==> config.mk <==
export PLATFORM = ihp-sg13g2
export DESIGN_NAME = cdc_handshake_rx_flat
export DESIGN_NICKNAME = d
export VERILOG_FILES = /design/src/rtl/cdc_handshake_rx_if.sv /design/src/rtl/cdc_handshake_rx.sv /design/src/flat_wrapper.sv
export SDC_FILE = /design/constraint.sdc
export NUM_CORES = 1
export LEC_CHECK = 0
export ABC_CLOCK_PERIOD_IN_PS = 1000
export BUFFER_PORTS_ARGS = -buffer_cell sg13g2_buf_2
export CAP_MARGIN = 10
export CELL_PAD_IN_SITES_DETAIL_PLACEMENT = 1
export CELL_PAD_IN_SITES_GLOBAL_PLACEMENT = 1
export CORE_ASPECT_RATIO = 0.5
export CORE_MARGIN = 17
export CORE_UTILIZATION = 39
export CTS_CLUSTER_SIZE = 5
export DETAILED_ROUTE_END_ITERATION = 12
export HOLD_SLACK_MARGIN = 0.15
export PLACE_DENSITY = 0.8
export SETUP_SLACK_MARGIN = 0.4
export SLEW_MARGIN = 40
export SYNTH_ARGS = -nofsm -noshare
export SYNTH_HDL_FRONTEND = slang
export SYNTH_SLANG_ARGS = --single-unit
==> constraint.sdc <==
create_clock -name dest_clk -period 1 [get_ports dest_clk]
set_input_delay 0.15 -clock dest_clk [delete_from_list [all_inputs] [get_ports dest_clk]]
set_output_delay 0.15 -clock dest_clk [all_outputs]
set_load 0.01 [all_outputs]
==> src/rtl/cdc_handshake_rx_if.sv <==
// Bundle of the four-phase req/ack handshake (source side) and the
// valid/ready stream (destination side) handled by cdc_handshake_rx.
interface cdc_handshake_rx_if #(
  parameter int WIDTH = 32
);
  logic             src_req;
  logic [WIDTH-1:0] src_data;
  logic             dest_ack;
  logic             m_valid;
  logic             m_ready;
  logic [WIDTH-1:0] m_data;
  logic             busy;

  // Environment view: drives the request, the source word and downstream ready.
  modport master (
    output src_req,
    output src_data,
    output m_ready,
    input  dest_ack,
    input  m_valid,
    input  m_data,
    input  busy
  );

  // Responder view: the destination-domain receiver.
  modport slave (
    input  src_req,
    input  src_data,
    input  m_ready,
    output dest_ack,
    output m_valid,
    output m_data,
    output busy
  );
endinterface

==> src/rtl/cdc_handshake_rx.sv <==
// Destination-domain responder of a four-phase req/ack CDC handshake.
// The request level is synchronized; the data word is sampled unsynchronized
// only once the synchronized request is high, when the source holds it stable.
// The word is offered as a valid/ready stream and acknowledged from a flop.
module cdc_handshake_rx #(
  parameter int WIDTH  = 32,
  parameter int STAGES = 2
) (
  input  logic                 dest_clk,
  input  logic                 rst_n,
  cdc_handshake_rx_if.slave    bus
);

  localparam logic [1:0] IDLE  = 2'd0;
  localparam logic [1:0] VALID = 2'd1;
  localparam logic [1:0] ACK   = 2'd2;

  (* ASYNC_REG = "TRUE" *) logic [STAGES-1:0] req_sync;
  logic                req_s;
  logic [1:0]          state;
  logic                dest_ack_r;
  logic                m_valid_r;
  logic [WIDTH-1:0]    m_data_r;

  assign req_s = req_sync[STAGES-1];

  // Request synchronizer chain; req_s is the last flop.
  always_ff @(posedge dest_clk) begin
    if (!rst_n) begin
      req_sync <= '0;
    end else begin
      req_sync <= {req_sync[STAGES-2:0], bus.src_req};
    end
  end

  // Handshake FSM: capture on request, hold until accepted, ack until request falls.
  always_ff @(posedge dest_clk) begin
    if (!rst_n) begin
      state      <= IDLE;
      dest_ack_r <= 1'b0;
      m_valid_r  <= 1'b0;
      m_data_r   <= '0;
    end else begin
      case (state)
        IDLE: begin
          dest_ack_r <= 1'b0;
          m_valid_r  <= 1'b0;
          if (req_s) begin
            m_data_r  <= bus.src_data;
            m_valid_r <= 1'b1;
            state     <= VALID;
          end
        end
        VALID: begin
          if (bus.m_ready) begin
            m_valid_r  <= 1'b0;
            dest_ack_r <= 1'b1;
            state      <= ACK;
          end
        end
        ACK: begin
          // Request must go low before another word can be captured.
          if (!req_s) begin
            dest_ack_r <= 1'b0;
            state      <= IDLE;
          end
        end
        default: begin
          dest_ack_r <= 1'b0;
          m_valid_r  <= 1'b0;
          state      <= IDLE;
        end
      endcase
    end
  end

  assign bus.dest_ack = dest_ack_r;
  assign bus.m_valid  = m_valid_r;
  assign bus.m_data   = m_data_r;
  assign bus.busy     = (state != IDLE);

endmodule

==> src/flat_wrapper.sv <==
// flat-port wrapper written by rule: the top's interface ports become plain ports
module cdc_handshake_rx_flat 
#(
  parameter int WIDTH  = 32,
  parameter int STAGES = 2
)
  (dest_clk, rst_n, bus_src_req, bus_src_data, bus_m_ready, bus_dest_ack, bus_m_valid, bus_m_data, bus_busy);
  cdc_handshake_rx_if #(.WIDTH(WIDTH)) bus_i ();
  input  logic dest_clk;
  input  logic rst_n;
  input wire logic [$bits(bus_i.src_req)-1:0] bus_src_req;
  input wire logic [$bits(bus_i.src_data)-1:0] bus_src_data;
  input wire logic [$bits(bus_i.m_ready)-1:0] bus_m_ready;
  output wire logic [$bits(bus_i.dest_ack)-1:0] bus_dest_ack;
  output wire logic [$bits(bus_i.m_valid)-1:0] bus_m_valid;
  output wire logic [$bits(bus_i.m_data)-1:0] bus_m_data;
  output wire logic [$bits(bus_i.busy)-1:0] bus_busy;
  assign bus_i.src_req = bus_src_req;
  assign bus_i.src_data = bus_src_data;
  assign bus_i.m_ready = bus_m_ready;
  assign bus_dest_ack = bus_i.dest_ack;
  assign bus_m_valid = bus_i.m_valid;
  assign bus_m_data = bus_i.m_data;
  assign bus_busy = bus_i.busy;
  cdc_handshake_rx #(.WIDTH(WIDTH), .STAGES(STAGES)) u_core (.dest_clk(dest_clk), .rst_n(rst_n), .bus(bus_i));
endmodule
==> ihp-sg13g2_excerpts/config.mk <==
# Excerpt of ihp-sg13g2/config.mk
# The design's config.mk overrides what is set with ?=.
export DONT_USE_CELLS += \
sg13g2_lgcp_1 \
sg13g2_sighold \
sg13g2_slgcp_1 \
sg13g2_dfrbp_2
export IO_PLACER_V ?= Metal2
export IO_PLACER_H ?= Metal3
export MIN_ROUTING_LAYER    ?= Metal2
export MAX_ROUTING_LAYER    ?= Metal5
==> ihp-sg13g2_excerpts/tech.lef <==
# Excerpt of ihp-sg13g2/lef/sg13g2_tech.lef
LAYER Metal2
  TYPE ROUTING ;
  DIRECTION VERTICAL ;
  PITCH 0.48 ;
  WIDTH 0.20 ;
END Metal2
LAYER Metal3
  TYPE ROUTING ;
  DIRECTION HORIZONTAL ;
  PITCH 0.42 ;
  WIDTH 0.20 ;
END Metal3
LAYER Metal4
  TYPE ROUTING ;
  DIRECTION VERTICAL ;
  PITCH 0.48 ;
  WIDTH 0.20 ;
END Metal4
LAYER Metal5
  TYPE ROUTING ;
  DIRECTION HORIZONTAL ;
  PITCH 0.42 ;
  WIDTH 0.20 ;
END Metal5
# Excerpt of ihp-sg13g2/lef/sg13g2_stdcell.lef
SITE CoreSite
  CLASS CORE ;
  SIZE 0.48 BY 3.78 ;
END CoreSite
==> ihp-sg13g2_excerpts/setRC.tcl <==
# Excerpt of ihp-sg13g2/setRC.tcl
# kohm/um and pF/um, for estimates until the routed wires are extracted.
set_layer_rc -layer Metal2 -resistance 2.53519E-03 -capacitance 1.69121E-04
set_layer_rc -layer Metal3 -resistance 1.54329E-03 -capacitance 1.82832E-04
set_layer_rc -layer Metal4 -resistance 6.31424E-04 -capacitance 1.66454E-04
set_layer_rc -layer Metal5 -resistance 6.84051E-04 -capacitance 8.57431E-05
set_wire_rc -signal -resistance 2.07259E-03 -capacitance 1.73072E-04
set_wire_rc -clock -resistance 2.48603E-03 -capacitance 1.44812E-04
==> ihp-sg13g2_excerpts/cells.lib <==
/* Parts of the Liberty data used for synthesis and timing (excerpt, values as in the source). It
   holds, for a selection of cell families, the type with the most total area after synthesis of the
   first run. Some cells of the worst setup path after layout of the first run are included. Delay
   tables are given for some arcs of that path, cut to the rows and columns near its slews and
   loads. Further tables are examples, with their first few index points only. Everything else is
   left out. */
/* ihp-sg13g2/lib/sg13g2_stdcell_typ_1p20V_25C.lib */
library (sg13g2_stdcell_typ_1p20V_25C) {
  delay_model : table_lookup;
  capacitive_load_unit (1,pf);
  leakage_power_unit : "1pW";
  time_unit : "1ns";
  voltage_unit : "1V";
  nom_temperature : 25;
  nom_voltage : 1.2;
  operating_conditions (sg13g2_stdcell_typ_1p20V_25C) {
    process : 1;
    temperature : 25;
    voltage : 1.2;
  }
  power_lut_template (POWER_7x7ds1) {
    variable_1 : input_transition_time;
    variable_2 : total_output_net_capacitance;
  }
  lu_table_template (TIMING_DELAY_7x7ds1) {
    variable_1 : input_net_transition;
    variable_2 : total_output_net_capacitance;
  }
  power_lut_template (passive_POWER_7x1ds1) {
    variable_1 : input_transition_time;
  }
  cell (sg13g2_a21oi_1) {
    area : 9.072;
    cell_leakage_power : 114.477;
    pin (Y) {
      direction : "output";
      function : "!((A1*A2)+B1)";
      timing () {
        related_pin : "A1";
        timing_sense : negative_unate;
        timing_type : combinational;
        cell_rise (TIMING_DELAY_7x7ds1) {
          index_1 ("0.0186, 0.0966, 0.174");
          index_2 ("0.001, 0.0234");
          values ( \
            "0.0469102, 0.178703", \
            "0.0726478, 0.211162", \
            "0.0867366, 0.238452" \
          );
        }
      }
      internal_power () {
        related_pin : "B1";
        rise_power (POWER_7x7ds1) {
          index_1 ("0.0186, 0.0966, 0.174");
          index_2 ("0.001, 0.0234");
          values ( \
            "0.00220478, 0.00264468", \
            "0.00214634, 0.00240001", \
            "0.00229774, 0.00232475" \
          );
        }
      }
    }
    pin (A1) {
      direction : "input";
      capacitance : 0.00301392;
    }
    pin (A2) {
      direction : "input";
      capacitance : 0.00304949;
    }
    pin (B1) {
      direction : "input";
      capacitance : 0.00287829;
    }
  }
  cell (sg13g2_buf_2) {
    area : 9.072;
    pin (X) {
      direction : "output";
      function : "A";
      timing () {
        related_pin : "A";
        timing_sense : positive_unate;
        timing_type : combinational;
        cell_rise (TIMING_DELAY_7x7ds1) {
          index_1 ("0.0966, 0.174");
          index_2 ("0.001, 0.0468, 0.078");
          values ( \
            "0.0935084, 0.164723, 0.20844", \
            "0.117733, 0.190429, 0.234213" \
          );
        }
      }
    }
    pin (A) {
      direction : "input";
      capacitance : 0.00261926;
    }
  }
  cell (sg13g2_buf_8) {
    area : 23.5872;
    cell_leakage_power : 692.69;
    pin (X) {
      direction : "output";
      function : "A";
      timing () {
        related_pin : "A";
        timing_sense : positive_unate;
        timing_type : combinational;
        cell_rise (TIMING_DELAY_7x7ds1) {
          index_1 ("0.0186, 0.0966, 0.174");
          index_2 ("0.001, 0.1872");
          values ( \
            "0.0558704, 0.128711", \
            "0.0936785, 0.167695", \
            "0.118276, 0.194256" \
          );
        }
      }
    }
    pin (A) {
      direction : "input";
      capacitance : 0.00856578;
    }
  }
  cell (sg13g2_dfrbpq_1) {
    area : 48.9888;
    cell_leakage_power : 510.516;
    pin (Q) {
      direction : "output";
      function : "IQ";
    }
    pin (CLK) {
      direction : "input";
      capacitance : 0.00276968;
      internal_power () {
        rise_power (passive_POWER_7x1ds1) {
          index_1 ("0.0186, 0.0966, 0.174");
          values ( \
            "0.0110468, 0.0106605, 0.0106869" \
          );
        }
      }
    }
    pin (D) {
      direction : "input";
      capacitance : 0.00141962;
    }
    pin (RESET_B) {
      direction : "input";
      capacitance : 0.00508666;
    }
    ff (IQ,IQN) {
      clear : "RESET_B'";
      clocked_on : "CLK";
      next_state : "D";
    }
  }
  cell (sg13g2_dfrbpq_2) {
    area : 50.8032;
    pin (Q) {
      direction : "output";
      function : "IQ";
      timing () {
        related_pin : "CLK";
        timing_sense : non_unate;
        timing_type : rising_edge;
        cell_fall (TIMING_DELAY_7x7ds1) {
          index_1 ("0.0186, 0.0966");
          index_2 ("0.001, 0.0468");
          values ( \
            "0.166796, 0.229169", \
            "0.204373, 0.266674" \
          );
        }
      }
    }
    pin (CLK) {
      direction : "input";
      capacitance : 0.00277906;
    }
    pin (D) {
      direction : "input";
      capacitance : 0.00142328;
    }
    pin (RESET_B) {
      direction : "input";
      capacitance : 0.00513072;
    }
    ff (IQ,IQN) {
      clear : "RESET_B'";
      clocked_on : "CLK";
      next_state : "D";
    }
  }
  cell (sg13g2_nand3_1) {
    area : 9.072;
    cell_leakage_power : 87.1848;
    pin (Y) {
      direction : "output";
      function : "!(A*B*C)";
      timing () {
        related_pin : "C";
        timing_sense : negative_unate;
        timing_type : combinational;
        cell_fall (TIMING_DELAY_7x7ds1) {
          index_1 ("0.0186, 0.0966, 0.174");
          index_2 ("0.001, 0.0234");
          values ( \
            "0.0571511, 0.192513", \
            "0.0828929, 0.223763", \
            "0.099889, 0.250183" \
          );
        }
      }
    }
    pin (A) {
      direction : "input";
      capacitance : 0.00287977;
    }
    pin (B) {
      direction : "input";
      capacitance : 0.00300949;
    }
    pin (C) {
      direction : "input";
      capacitance : 0.00297917;
    }
  }
  cell (sg13g2_nor2_2) {
    area : 10.8864;
    pin (Y) {
      direction : "output";
      function : "!(A+B)";
      timing () {
        related_pin : "B";
        timing_sense : negative_unate;
        timing_type : combinational;
        cell_rise (TIMING_DELAY_7x7ds1) {
          index_1 ("0.0186, 0.0966, 0.174");
          index_2 ("0.001, 0.0234");
          values ( \
            "0.0310609, 0.0993172", \
            "0.0515849, 0.133242", \
            "0.062146, 0.161613" \
          );
        }
      }
    }
    pin (A) {
      direction : "input";
      capacitance : 0.00580332;
    }
    pin (B) {
      direction : "input";
      capacitance : 0.00560432;
    }
  }
  cell (sg13g2_o21ai_1) {
    area : 9.072;
    cell_leakage_power : 126.64;
    pin (Y) {
      direction : "output";
      function : "!((A1+A2)*B1)";
    }
    pin (A1) {
      direction : "input";
      capacitance : 0.00337155;
    }
    pin (A2) {
      direction : "input";
      capacitance : 0.0033406;
    }
    pin (B1) {
      direction : "input";
      capacitance : 0.00320963;
    }
  }
}
Yosys cells after proc, flatten, opt, wreduce, memory -nomap -nowiden --
Cells that the tools add are included.
Storage, ports and cells: register bits 38, bits of input ports 36, output and inout bits 35, word-level logic and storage cells 27
Operators by class: equality and inequality tests 5, mux-type cells 10, bitwise logic cells 1, reductions and logical operators 6
Operator list (count):
- 2-bit 2-to-1 mux | 3
- 2-bit one-hot mux with 3 select lines | 1
- 2-bit AND reduction | 3
- 1-bit 2-to-1 mux | 4
- 2-bit inequality test, second input constant | 2
- 1-bit one-hot mux with 3 select lines | 1
- 3-bit AND reduction | 1
- 2-bit by 1-bit equality test with 1-bit output, second input constant | 1
- 2-bit equality test, second input constant | 1
- 2-bit logical NOT | 1
- 2-bit by 1-bit inequality test with 1-bit output, second input constant | 1
- 1-bit one-hot mux with 2 select lines | 1
- 2-bit nonzero test | 1
- 1-bit inverter | 1

Longest topological paths before layout --
Gate-level depths: netlist of the first run.
depth after elaboration 3, depth in mapped cells 5, gate-level depth less buffers 4

Worst setup path after synthesis of the first run --
Ideal clock, no wire load.
path type flip-flop to flip-flop, start register u_core.state[0], end register u_core.m_data_r[10] (netlist: u_core.bus.m_data[10]), library setup time 0.126 ns, arrival 0.703 ns, data required time 0.874 ns, slack 0.171 ns, cell stages (with the launch flop) 6, path buffers 1, period minus slack after synthesis 0.829 ns, cells stage by stage dfrbpq_1 nor2_2 inv_4 buf_8 o21ai_1 a21oi_1
Between the ends: word-level cells in the longest chain between the ends 2
Ends and longest elaborated chain:
- start: declaration | line cdc_handshake_rx.sv:20 | logic [1:0] state;
- start signal: assignment | line cdc_handshake_rx.sv:39 | state <= IDLE;
- start signal: assignment | line cdc_handshake_rx.sv:51 | state <= VALID;
- start signal: assignment | line cdc_handshake_rx.sv:58 | state <= ACK;
- 2-bit logical NOT | line cdc_handshake_rx.sv:44 | case (state)
- 2-bit AND reduction (no line)
- end signal: assignment | line cdc_handshake_rx.sv:49 | m_data_r <= bus.src_data;
- end: declaration | line cdc_handshake_rx.sv:23 | logic [WIDTH-1:0] m_data_r;
Every way passes these cells. A chain may end at the register's enable or synchronous reset.

Worst setup path in the final report of the first run --
start register u_core.state[1], end register u_core.m_data_r[0] (netlist: u_core.bus.m_data[0])
Same word-level chain as after synthesis.

The excerpt's cells in the synthesized netlist of the first run --
Instances and area:
- dfrbpq_1 | count 38, area of all instances 1861.6 um2
- a21oi_1 | count 34, area of all instances 308.4 um2
- nand3_1 | count 33, area of all instances 299.4 um2
- o21ai_1 | count 33, area of all instances 299.4 um2
- buf_8 | count 7, area of all instances 165.1 um2
- nor2_2 | count 1, area of all instances 10.9 um2
- buf_2 | count 1, area of all instances 9.1 um2
- types not in the excerpt (12) | count 25, area of all instances 219.5 um2
- total | count 172, area of all instances 3173.3 um2

Worst setup path after layout of the first run, arc by arc --
With extracted wires. A load is pins plus wire; the timer also models wire resistance, so a delay can differ from the table's value at that load.
Start of the path: path type flip-flop to flip-flop, launch clock arrival 0.2230 ns
Arc by arc:
- dfrbpq_2 | pins CLK -> Q, transitions rise -> fall, wire delay to the input 0.0000 ns, slew at the input 0.0408 ns, fanout 2, load 0.0142 pF, arc delay 0.1954 ns, output arrival 0.4184 ns
- nor2_2 | pins B -> Y, transitions fall -> rise, wire delay to the input 0.0003 ns, slew at the input 0.0349 ns, fanout 3, load 0.0218 pF, arc delay 0.1013 ns, output arrival 0.5200 ns
- buf_2 | pins A -> X, transitions rise -> rise, wire delay to the input 0.0002 ns, slew at the input 0.1063 ns, fanout 3, load 0.0246 pF, arc delay 0.1332 ns, output arrival 0.6534 ns
- buf_8 | pins A -> X, transitions rise -> rise, wire delay to the input 0.0004 ns, slew at the input 0.0616 ns, fanout 8, load 0.0406 pF, arc delay 0.0921 ns, output arrival 0.7459 ns
- nand3_1 | pins C -> Y, transitions rise -> fall, wire delay to the input 0.0010 ns, slew at the input 0.0341 ns, fanout 1, load 0.0110 pF, arc delay 0.1228 ns, output arrival 0.8696 ns
- a21oi_1 | pins A1 -> Y, transitions fall -> rise, wire delay to the input 0.0002 ns, slew at the input 0.1151 ns, fanout 1, load 0.0077 pF, arc delay 0.1183 ns, output arrival 0.9881 ns
End of the path: arrival 0.9882 ns, data required time 1.0828 ns, slack 0.0946 ns

==> out/results.ini, run 1 <==
[cells_and_area]
fin_nets=401
syn2layout_area_growth_pct=64.95
antennaDiodeCount=0
final_cell_area_sq_um=5235
layout-drive-gt1-share=0.3333

[routing]
detail_route.vias_per_cell=5.087
post-route-drc-count=0
routedWlPerCell_um=26.47
ant_nets=0
total_wire_length_um=9769
dr_total_vias=1877
drt_pass1_iterations=4
dr.first_iter.drc_count=123

[status]
run_status=complete, no violations

[yosys]
synth_top_cell_area_share=0.5866
unique_cell_type_count_in_the_yosys_netlist=19
postSynth.topFlopCell=sg13g2_dfrbpq_1
synth_cells=172
post-synth-top-area-cell=sg13g2_dfrbpq_1
synth_sequential_area_ratio=0.5866
synth.yosys.warnings=1
synth.top_cells.by_count=38 x sg13g2_dfrbpq_1, 34 x sg13g2_a21oi_1, 33 x sg13g2_nand3_1, 33 x sg13g2_o21ai_1, 7 x sg13g2_buf_8
synth_area_per_cell_sq_um=18.45
synth.ff_latch_count=38
summed_instance_area_of_the_synthesized_netlist_sq_um=3173
synth.most_common_cell=sg13g2_dfrbpq_1
synth.top_cells.by_area=sg13g2_dfrbpq_1 59%, sg13g2_a21oi_1 9.7%, sg13g2_nand3_1 9.4%, sg13g2_o21ai_1 9.4%, sg13g2_buf_8 5.2%

[timing]
final_min_period_over_clock_period=0.9054
final.min_clock_period_ps=905.4
pins_over_their_fanout_limit=0
setup_total_negative_slack_ps=0
slew_violations=0
setup_viol_count_final=0
finClkSkew_ps=8.010
grt_setup_unrepaired=true
slew_headroom=0.9216
worst_margin_pin_slew_ps=196.5
clock.fmax_ghz=1.105
final_hold_viol_count=0

[global_route]
first_global_vias=1995
wire_length_of_the_first_global_routing_pass_um=13360
overflow=0
number_of_antenna_violations_at_the_first_check_in_global_routing=0
largest_net_degree_at_the_start_of_global_routing=9
grt_util_all_layers=0.07539

[clocking]
clock_tree.root_cell=sg13g2_buf_4
tritoncts_clock_tree=done
numClockSinks=38
path_clk_slew_ps=50
ctsHtreeMaxLevel=3
numCtsBuffers=9
cts_buffer_depth=2
worstSkewPairLatency_ps=230

[power_and_ir_drop]
static-leakage-power_nw=150.7
netSwitchingPower_uw=602.3
max-vdd-ir-drop_mv=6.688
power.share.combinational=0.125
internal-power_mw=2.727
switching_share=0.1809
power.share.sequential=0.642
power.density_cell_area_nw_per_um2=636.0
clock_power_share=0.233

[floorplan]
starting_density=0.4125
die_boundary_height_um=97.79
floorplan.tapcells=0
floorplan.rows=16
floorplan.io_pins=71
core_area_sq_um=7693
die_width_um=161.6
design.die.area_sq_um=15800

[critical_path]
crit_start_category=flop
cp_slowest_stage_delay_ps=200
worstReg2RegEnd=u_core.bus.m_data[0]
timing.critical_path.cells=nor2_2, buf_2, buf_8, nand3_1, a21oi_1
r2r-start=u_core.state[1]
maximum_fanout_encountered_on_the_critical_timing_path=8
cpMaxStageDelayCell=sg13g2_dfrbpq_2
worst_setup_path_startpoint=u_core.state[1]
worst_ep_arrival_time_ps=990
critPathRequiredTime_ps=1080
timing.reg2reg.worst_path_depth=5
worst-setup-path-type=reg -> reg
r2r_slack_ps=90
critical_path_capture_point_type=flop

[min_path]
hold-path-endpoint=u_core.bus.m_data[22]
hp-start=bus_src_data[22]
hold_depth=3
holdCritPathClass=in -> reg

[flow_run]
max-cap-violations=0

[placement]
detailed_place_hpwl_um=5783
gpl.final_weighted_congestion=0.4944
io_buffer_count=70
post_dp_cell_area_sq_um=4055

state kept, by name (all words and copies together) (netlist names):
signal,cells
u_core.bus.m_data,32
u_core.req_sync,2
u_core.state,2
u_core.bus.dest_ack,1
u_core.bus.m_valid,1
how the worst max path moves through the flow:
stage,cells after the start,to,slack [ps]
floorplan,5,u_core.bus.m_data[10],180
global placement,5,u_core.bus.m_data[15],130
detailed placement,5,u_core.bus.m_data[3],90
CTS,4,bus_busy,120
global route,6,u_core.bus.m_data[8],60
finish,5,u_core.bus.m_data[0],90
power groups by stage:
| stage | combinational (mW) | sequential, mW | clock, mW |
|---|---|---|---|
| after CTS | 0.343 | 2.13 | 0.769 |
| final | 0.417 | 2.14 | 0.775 |
| after global placement | 0.239 | 2.16 | 0 |
| after detailed placement | 0.243 | 2.16 | 0 |
| after global routing | 0.449 | 2.14 | 0.856 |
| after floorplan | 0.143 | 2.16 | 0 |
critical path: cells and delay by family, from the launching register on:
family                 cells  cell delay [ps]
flip-flops                 1              200
buffers and inverters      2              220
AND/OR/NAND/NOR            2              220
AO/OA/AOI/OAI              1              120
metal layers:
metal	global-route usage	routed length (um)	share of wire
Metal3	0.1045	3632	0.37
Metal2	0.2123	5900	0.60
Metal4	0	236	0.024
Metal5	0	0	0
layout make-up:
cell class	count	area (sq um)
fill	522	2459
sequential	38	1889
timing repair buffer	161	1825
multi-input combinational	114	1051
tie	38	275.8
clock buffer	13	159.7
inverter	3	23.59
clock inverter	2	10.89
kinds of logic (layout without fill, tap and decap cells):
| group | Yosys count | in the layout | share of synthesized area |
|---|---|---|---|
| AO/OA/AOI/OAI | 69 | 69 | 0.1984 |
| AND/OR/NAND/NOR | 45 | 45 | 0.1275 |
| flip-flops | 38 | 38 | 0.5866 |
| buffers and inverters | 19 | 179 | 0.08519 |
| other | 1 | 38 | 0.002287 |
cell usage in the layout (no fill, tap or decap), types with 4 or more instances in the layout:
cell type,count
sg13g2_dfrbpq_2,15
sg13g2_dlygate4sd3_1,8
sg13g2_buf_8,23
sg13g2_dfrbpq_1,23
sg13g2_buf_1,65
sg13g2_o21ai_1,33
sg13g2_buf_4,11
sg13g2_buf_2,65
sg13g2_tiehi,38
sg13g2_a21oi_1,33
sg13g2_and2_1,4
sg13g2_nand3_1,33
stage by stage:
| stage | utilization | setup slack (ps) | hold slack (ps) | total power, mW | cells |
|---|---|---|---|---|---|
| CTS | 0.6318 | 118.3 | 90.12 | 3.242 | 352 |
| finish | 0.6804 | 94.61 | 99.20 | 3.329 | 369 |
| detailed placement | 0.5271 | 93.85 | 254.7 | 2.402 | 290 |
| global route | 0.6804 | 59.81 | 87.69 | 3.443 | 369 |
| floorplan | - | 181.3 | 236.5 | 2.306 | 209 |
| global placement | 0.5271 | 128.2 | 250.6 | 2.396 | 290 |
repair_timing:
item                       4_1_cts  5_1_grt
setup endpoints to repair       71       71
hold buffers                     7        1
hold endpoints to repair        35       27
gates resized for setup         33       31
pin swaps                       20       17
setup buffers                   40       16
No activity file was read; power rests on OpenSTA's default activity.
==> run 2: changes to the inputs <==
BUFFER_PORTS_ARGS = -buffer_cell sg13g2_buf_4   (was -buffer_cell sg13g2_buf_2)
==> out/results.ini, run 2 (synthesis gave the netlist of run 1 again) <==
[status]
run_status=complete, no violations

[clocking]
ctsHtreeMaxLevel=3  ; unchanged
clock_tree.root_cell=sg13g2_buf_4
cts_buffer_depth=2  ; unchanged
tritoncts_clock_tree=done
numClockSinks=38  ; unchanged
cts_hold_buf=2  ; -5
path_clk_slew_ps=60  ; about the same
worstSkewPairLatency_ps=240  ; about the same
numCtsBuffers=9  ; unchanged

[cells_and_area]
antennaDiodeCount=0  ; unchanged
mostFrequentLayoutCell=sg13g2_buf_1
n_fill_cell=473  ; -9.4%
syn2layout_area_growth_pct=80.79
multiInputGateArea_sq_um=1067  ; +1.6%
fin_nets=398  ; -0.75%
flip_flop_count_of_the_largest_register_all_copies_and_words_added=32  ; unchanged
layout.cells.most_common_list=67 x sg13g2_buf_1, 48 x sg13g2_buf_4, 42 x sg13g2_buf_8, 38 x sg13g2_tiehi, 36 x sg13g2_dfrbpq_2
layout-drive-gt1-share=0.4033  ; +0.06994
final_core_area_utilization=0.7458  ; +0.06533
area.sequential_sq_um=1927  ; +2.0%
final-instance-count-excl-fill=367  ; -0.54%
final_cell_area_sq_um=5737  ; +9.6%

[critical_path]
timing.reg2reg.worst_path_depth=7  ; +2
r2r_slack_ps=40  ; -60 ps
crit_start_category=flop
worstReg2RegEnd=u_core.bus.m_data[0]
critPathRequiredTime_ps=1110  ; +30 ps
r2r-start=u_core.state[0]
worst_ep_arrival_time_ps=1070  ; +80 ps
critical_path_capture_point_type=flop
maximum_fanout_encountered_on_the_critical_timing_path=6  ; -2
worst-setup-path-type=reg -> reg

[timing]
setup_viol_count_final=0  ; unchanged
final.min_clock_period_ps=962.1  ; +56.75 ps
final_hold_viol_count=0  ; unchanged
timing.final.ws_setup_ps=37.86  ; -56.75 ps
setup_total_negative_slack_ps=0  ; unchanged
worst_margin_pin_slew_ps=209.3  ; +12.76 ps
slew_violations=0  ; unchanged
final_min_period_over_clock_period=0.9621  ; +0.05675
grt_setup_unrepaired=true
finClkSkew_ps=7.945  ; -0.06557 ps
pins_over_their_fanout_limit=0  ; unchanged
clock.fmax_ghz=1.039  ; -5.9%
finalHoldWorstSlack_ps=81.63  ; -17.57 ps
slew_headroom=0.9165  ; -0.005087

[placement]
pre_cts_ws_ps=63.44  ; -30.41 ps
post_dp_cell_area_sq_um=4427  ; +9.2%
io_buffer_count=70  ; unchanged
detailed_place_hpwl_um=6012  ; +3.9%
post-place-cells=289  ; -0.34%
gpl.final_weighted_congestion=0.4897  ; -0.95%

[routing]
dr_total_vias=2128  ; +13%
ant_nets=0  ; unchanged
dr.first_iter.drc_count=196  ; +59%
post-route-drc-count=0  ; unchanged
total_wire_length_um=11920  ; +22%
drt_pass1_iterations=4  ; unchanged
detail_route.vias_per_cell=5.798  ; +14%
routedWlPerCell_um=32.49  ; +23%

[floorplan]
starting_density=0.4125  ; unchanged
floorplan.rows=16  ; unchanged
die_boundary_height_um=97.79  ; unchanged
floorplan.tapcells=0  ; unchanged
floorplan.io_pins=71  ; unchanged
die_width_um=161.6  ; unchanged
core_area_sq_um=7693  ; unchanged
design.die.area_sq_um=15800  ; unchanged

[power_and_ir_drop]
power.density_cell_area_nw_per_um2=606.9  ; -4.6%
max-vdd-ir-drop_mv=6.986  ; +4.5%
p_total_mw=3.482  ; +4.6%
static-leakage-power_nw=136.4  ; -9.5%

[global_route]
grt_util_all_layers=0.08686  ; +0.01147
first_global_vias=2055  ; +3.0%
wire_length_of_the_first_global_routing_pass_um=14970  ; +12%
overflow=0  ; unchanged
largest_net_degree_at_the_start_of_global_routing=9  ; unchanged
number_of_antenna_violations_at_the_first_check_in_global_routing=0  ; unchanged

[flow_run]
max-cap-violations=0  ; unchanged

[min_path]
hold_depth=3  ; unchanged
hold-path-endpoint=u_core.bus.m_data[24]
hp-start=bus_src_data[24]
holdCritPathClass=in -> reg

==> run 2: how the worst max path moves through the flow <==
stage | to | startpoint | depth (start not counted)
floorplan | u_core.bus.m_data[10] | u_core.state[0] | 5
global placement | u_core.bus.m_data[11] | u_core.state[0] | 5
detailed placement | u_core.bus.m_data[31] | u_core.state[0] | 5
CTS | bus_busy | u_core.state[1] | 4
global route | u_core.bus.m_data[0] | u_core.state[0] | 7
finish | u_core.bus.m_data[0] | u_core.state[0] | 7
==> run 2: per-layer routing <==
metal | GRT usage | up-vias | wire length, um
Metal2 | 0.2533 | 1047 | 7059
Metal5 | 0 | - | 28
Metal3 | 0.1140 | 86 | 4356
Metal4 | 0 | 5 | 480
Metal1 | - | 990 | -
==> run 2: worst max-delay path, cell delays in order (launching register included) <==
cell	delay (ps)
sg13g2_dfrbpq_2	200
sg13g2_nor2_2	120
sg13g2_inv_4	80
sg13g2_buf_1	80
sg13g2_buf_1	60
sg13g2_buf_2	80
sg13g2_o21ai_1	110
sg13g2_a21oi_1	100
==> run 2: repair_timing <==
action,4_1_cts,5_1_grt
endpoints found under the setup margin,71,71
hold endpoints to repair,35,33
setup buffers,41,19
pin swaps,16,19
resized for setup,92,23
gates cloned,0,0
==> run 2: power by group <==
group	internal [mW]	switching (mW)
combinational	0.282	0.211
clock	0.393	0.439
sequential	2.13	0.0279
total	2.80	0.678
==> run 2: final cells by class <==
| cell class | count | area share |
|---|---|---|
| Clock buffer | 14 | 0.02910 |
| Clock inverter | 2 | 0.001898 |
| Inverter | 3 | 0.004111 |
| Multi-Input combinational cell | 114 | 0.1860 |
| Sequential cell | 38 | 0.3359 |
| Tie cell | 38 | 0.04807 |
| Timing Repair Buffer | 158 | 0.3950 |
==> run 3: changes to the inputs <==
ABC_CLOCK_PERIOD_IN_PS = 1200   (was 1000)
CORE_ASPECT_RATIO = not set   (was 0.5)
CORE_UTILIZATION = 42   (was 39)
PLACE_DENSITY = 0.85   (was 0.8)
clock period = 1.2 ns   (was 1 ns; I/O delays follow)
==> out/results.ini, run 3 (synthesis gave the netlist of run 1 again) <==
[global_route]
overflow=0  ; unchanged
largest_net_degree_at_the_start_of_global_routing=9  ; unchanged
number_of_antenna_violations_at_the_first_check_in_global_routing=0  ; unchanged
wire_length_of_the_first_global_routing_pass_um=16620  ; +11%
grt_util_all_layers=0.1061  ; +0.01923
first_global_vias=2161  ; +5.2%

[clocking]
worstSkewPairLatency_ps=230  ; about the same
cts_buffer_depth=2  ; unchanged
path_clk_slew_ps=60  ; about the same
numCtsBuffers=9  ; unchanged
clock_tree.root_cell=sg13g2_buf_4
ctsHtreeMaxLevel=3  ; unchanged
numClockSinks=38  ; unchanged
tritoncts_clock_tree=done

[cells_and_area]
syn2layout_area_growth_pct=73.47
flip_flop_count_of_the_largest_register_all_copies_and_words_added=32  ; unchanged
layout.cells.most_common_list=80 x sg13g2_buf_4, 38 x sg13g2_tiehi, 36 x sg13g2_dfrbpq_1, 33 x sg13g2_nand3_1, 33 x sg13g2_o21ai_1
final_cell_area_sq_um=5505  ; -4.0%
mostFrequentLayoutCell=sg13g2_buf_4
layout-drive-gt1-share=0.3457  ; -0.05756
fin_nets=381  ; -4.3%
antennaDiodeCount=0  ; unchanged

[timing]
clock.fmax_ghz=1.073  ; +3.3%
final.min_clock_period_ps=931.8  ; -30.36 ps
slew_violations=0  ; unchanged
grt_setup_unrepaired=true
final_min_period_over_clock_period=0.7765  ; -0.1857
setup_total_negative_slack_ps=0  ; unchanged
final_hold_viol_count=0  ; unchanged
finClkSkew_ps=11.37  ; +3.423 ps
pins_over_their_fanout_limit=0  ; unchanged
worst_margin_pin_slew_ps=238.7  ; +29.46 ps
finalHoldWorstSlack_ps=153.7  ; +72.12 ps
setup_viol_count_final=0  ; unchanged
slew_headroom=0.9048  ; -0.01175

[routing]
ant_nets=0  ; unchanged
detail_route.vias_per_cell=6.103  ; +5.3%
routedWlPerCell_um=36.01  ; +11%
dr_total_vias=2136  ; +0.38%
total_wire_length_um=12610  ; +5.7%
post-route-drc-count=0  ; unchanged
wl_metal2_um=7011  ; -0.68%
drt_pass1_iterations=4  ; unchanged
dr.first_iter.drc_count=172  ; -12%
route.metal4.wl_um=925  ; +93%
metal3WireLength_um=4652  ; +6.8%

[placement]
post_dp_cell_area_sq_um=4445  ; +0.41%
io_buffer_count=70  ; unchanged
detailed_place_hpwl_um=6185  ; +2.9%
gpl.final_weighted_congestion=0.4953  ; +1.1%

[floorplan]
floorplan.tapcells=0  ; unchanged
core_area_sq_um=7185  ; -6.6%
floorplan.io_pins=71  ; unchanged
starting_density=0.4417  ; +0.02917
design.die.area_sq_um=14620  ; -7.4%
die_boundary_height_um=120.9  ; +24%
die_width_um=120.9  ; -25%
floorplan.rows=22  ; +6

[critical_path]
critPathRequiredTime_ps=1290  ; +180 ps
critical_path_capture_point_type=flop
cpMaxStageDelayCell=sg13g2_dfrbpq_2
maximum_fanout_encountered_on_the_critical_timing_path=8  ; +2
crit_start_category=flop
worst-setup-path-type=reg -> reg
critical_path.n_buffers_inverters=3  ; -1
worst_ep_arrival_time_ps=1030  ; -40 ps
cp_slowest_stage_delay_ps=200  ; about the same
path_delay_family=buffers and inverters
timing.critical_path.cells=nor2_2, buf_2, buf_8, buf_16, nand3_1, a21oi_1

[power_and_ir_drop]
power.density_cell_area_nw_per_um2=524.2  ; -14%
static-leakage-power_nw=118.0  ; -13%
max-vdd-ir-drop_mv=7.844  ; +12%

[flow_run]
max-cap-violations=0  ; unchanged

[min_path]
holdCritPathClass=in -> reg

[status]
run_status=complete, no violations

[run 3: changes by cell type in the layout (fill, tap and decap cells not counted), sizes merged]
| cell | delta |
|---|---|
| buf | -43 |
| dlygate4sd3 | +26 |
[run 3: layout make-up]
| type | count | area, sq um |
|---|---|---|
| clock buffer | 14 | 166.9 |
| clock inverter | 2 | 10.89 |
| fill | 420 | 1680 |
| inverter | 3 | 23.59 |
| multi-input combinational | 114 | 1092 |
| sequential | 38 | 1865 |
| tie | 38 | 275.8 |
| timing repair buffer | 141 | 2070 |
[run 3: stage by stage]
stage	setup slack [ps]	total power, mW	utilization	instances
3_5_place_dp	198.1	2.045	0.6187	294
6_report	268.2	2.886	0.7662	350
4_1_cts	303.6	2.780	0.7444	347
3_3_place_gp	246.2	2.040	0.6187	294
5_1_grt	204.3	2.955	0.7662	350
2_1_floorplan	381.3	1.918	-	209
[run 3: worst paths after layout]
| path | cells after the start | slack [ps] | end | start |
|---|---|---|---|---|
| worst max-delay path | 6 | 270 | u_core.bus.m_data[1] | u_core.state[0] |
| worst min-delay path | 3 | 150 | u_core.bus.m_data[25] | bus_src_data[25] |
| worst max register to register | 6 | 270 | u_core.bus.m_data[1] | u_core.state[0] |
| worst min register to register | 1 | 280 | u_core.req_sync[1] | u_core.req_sync[0] |
[run 3: layer usage]
layer | GRT usage | vias to the layer above | share of wire
Metal1 | - | 962 | -
Metal2 | 0.3003 | 1070 | 0.56
Metal3 | 0.1431 | 102 | 0.37
Metal4 | 0 | 2 | 0.073
Metal5 | 0 | - | 0.0012
[run 3: timing repair]
action	4_1_cts	5_1_grt
hold endpoints to repair	27	1
setup endpoints to repair	33	37
resized for setup	31	22
setup buffers	10	2
hold buffers	27	1
pin swaps	36	22
[run 3: worst min-delay path, stage by stage]
cell,delay [ps]
sg13g2_buf_4,60
sg13g2_nand3_1,50
sg13g2_a21oi_2,60
[run 3: power by group]
group	internal, mW	switching (mW)	total [mW]
clock network	0.328	0.356	0.684
logic	0.237	0.186	0.423
registers	1.76	0.0195	1.78
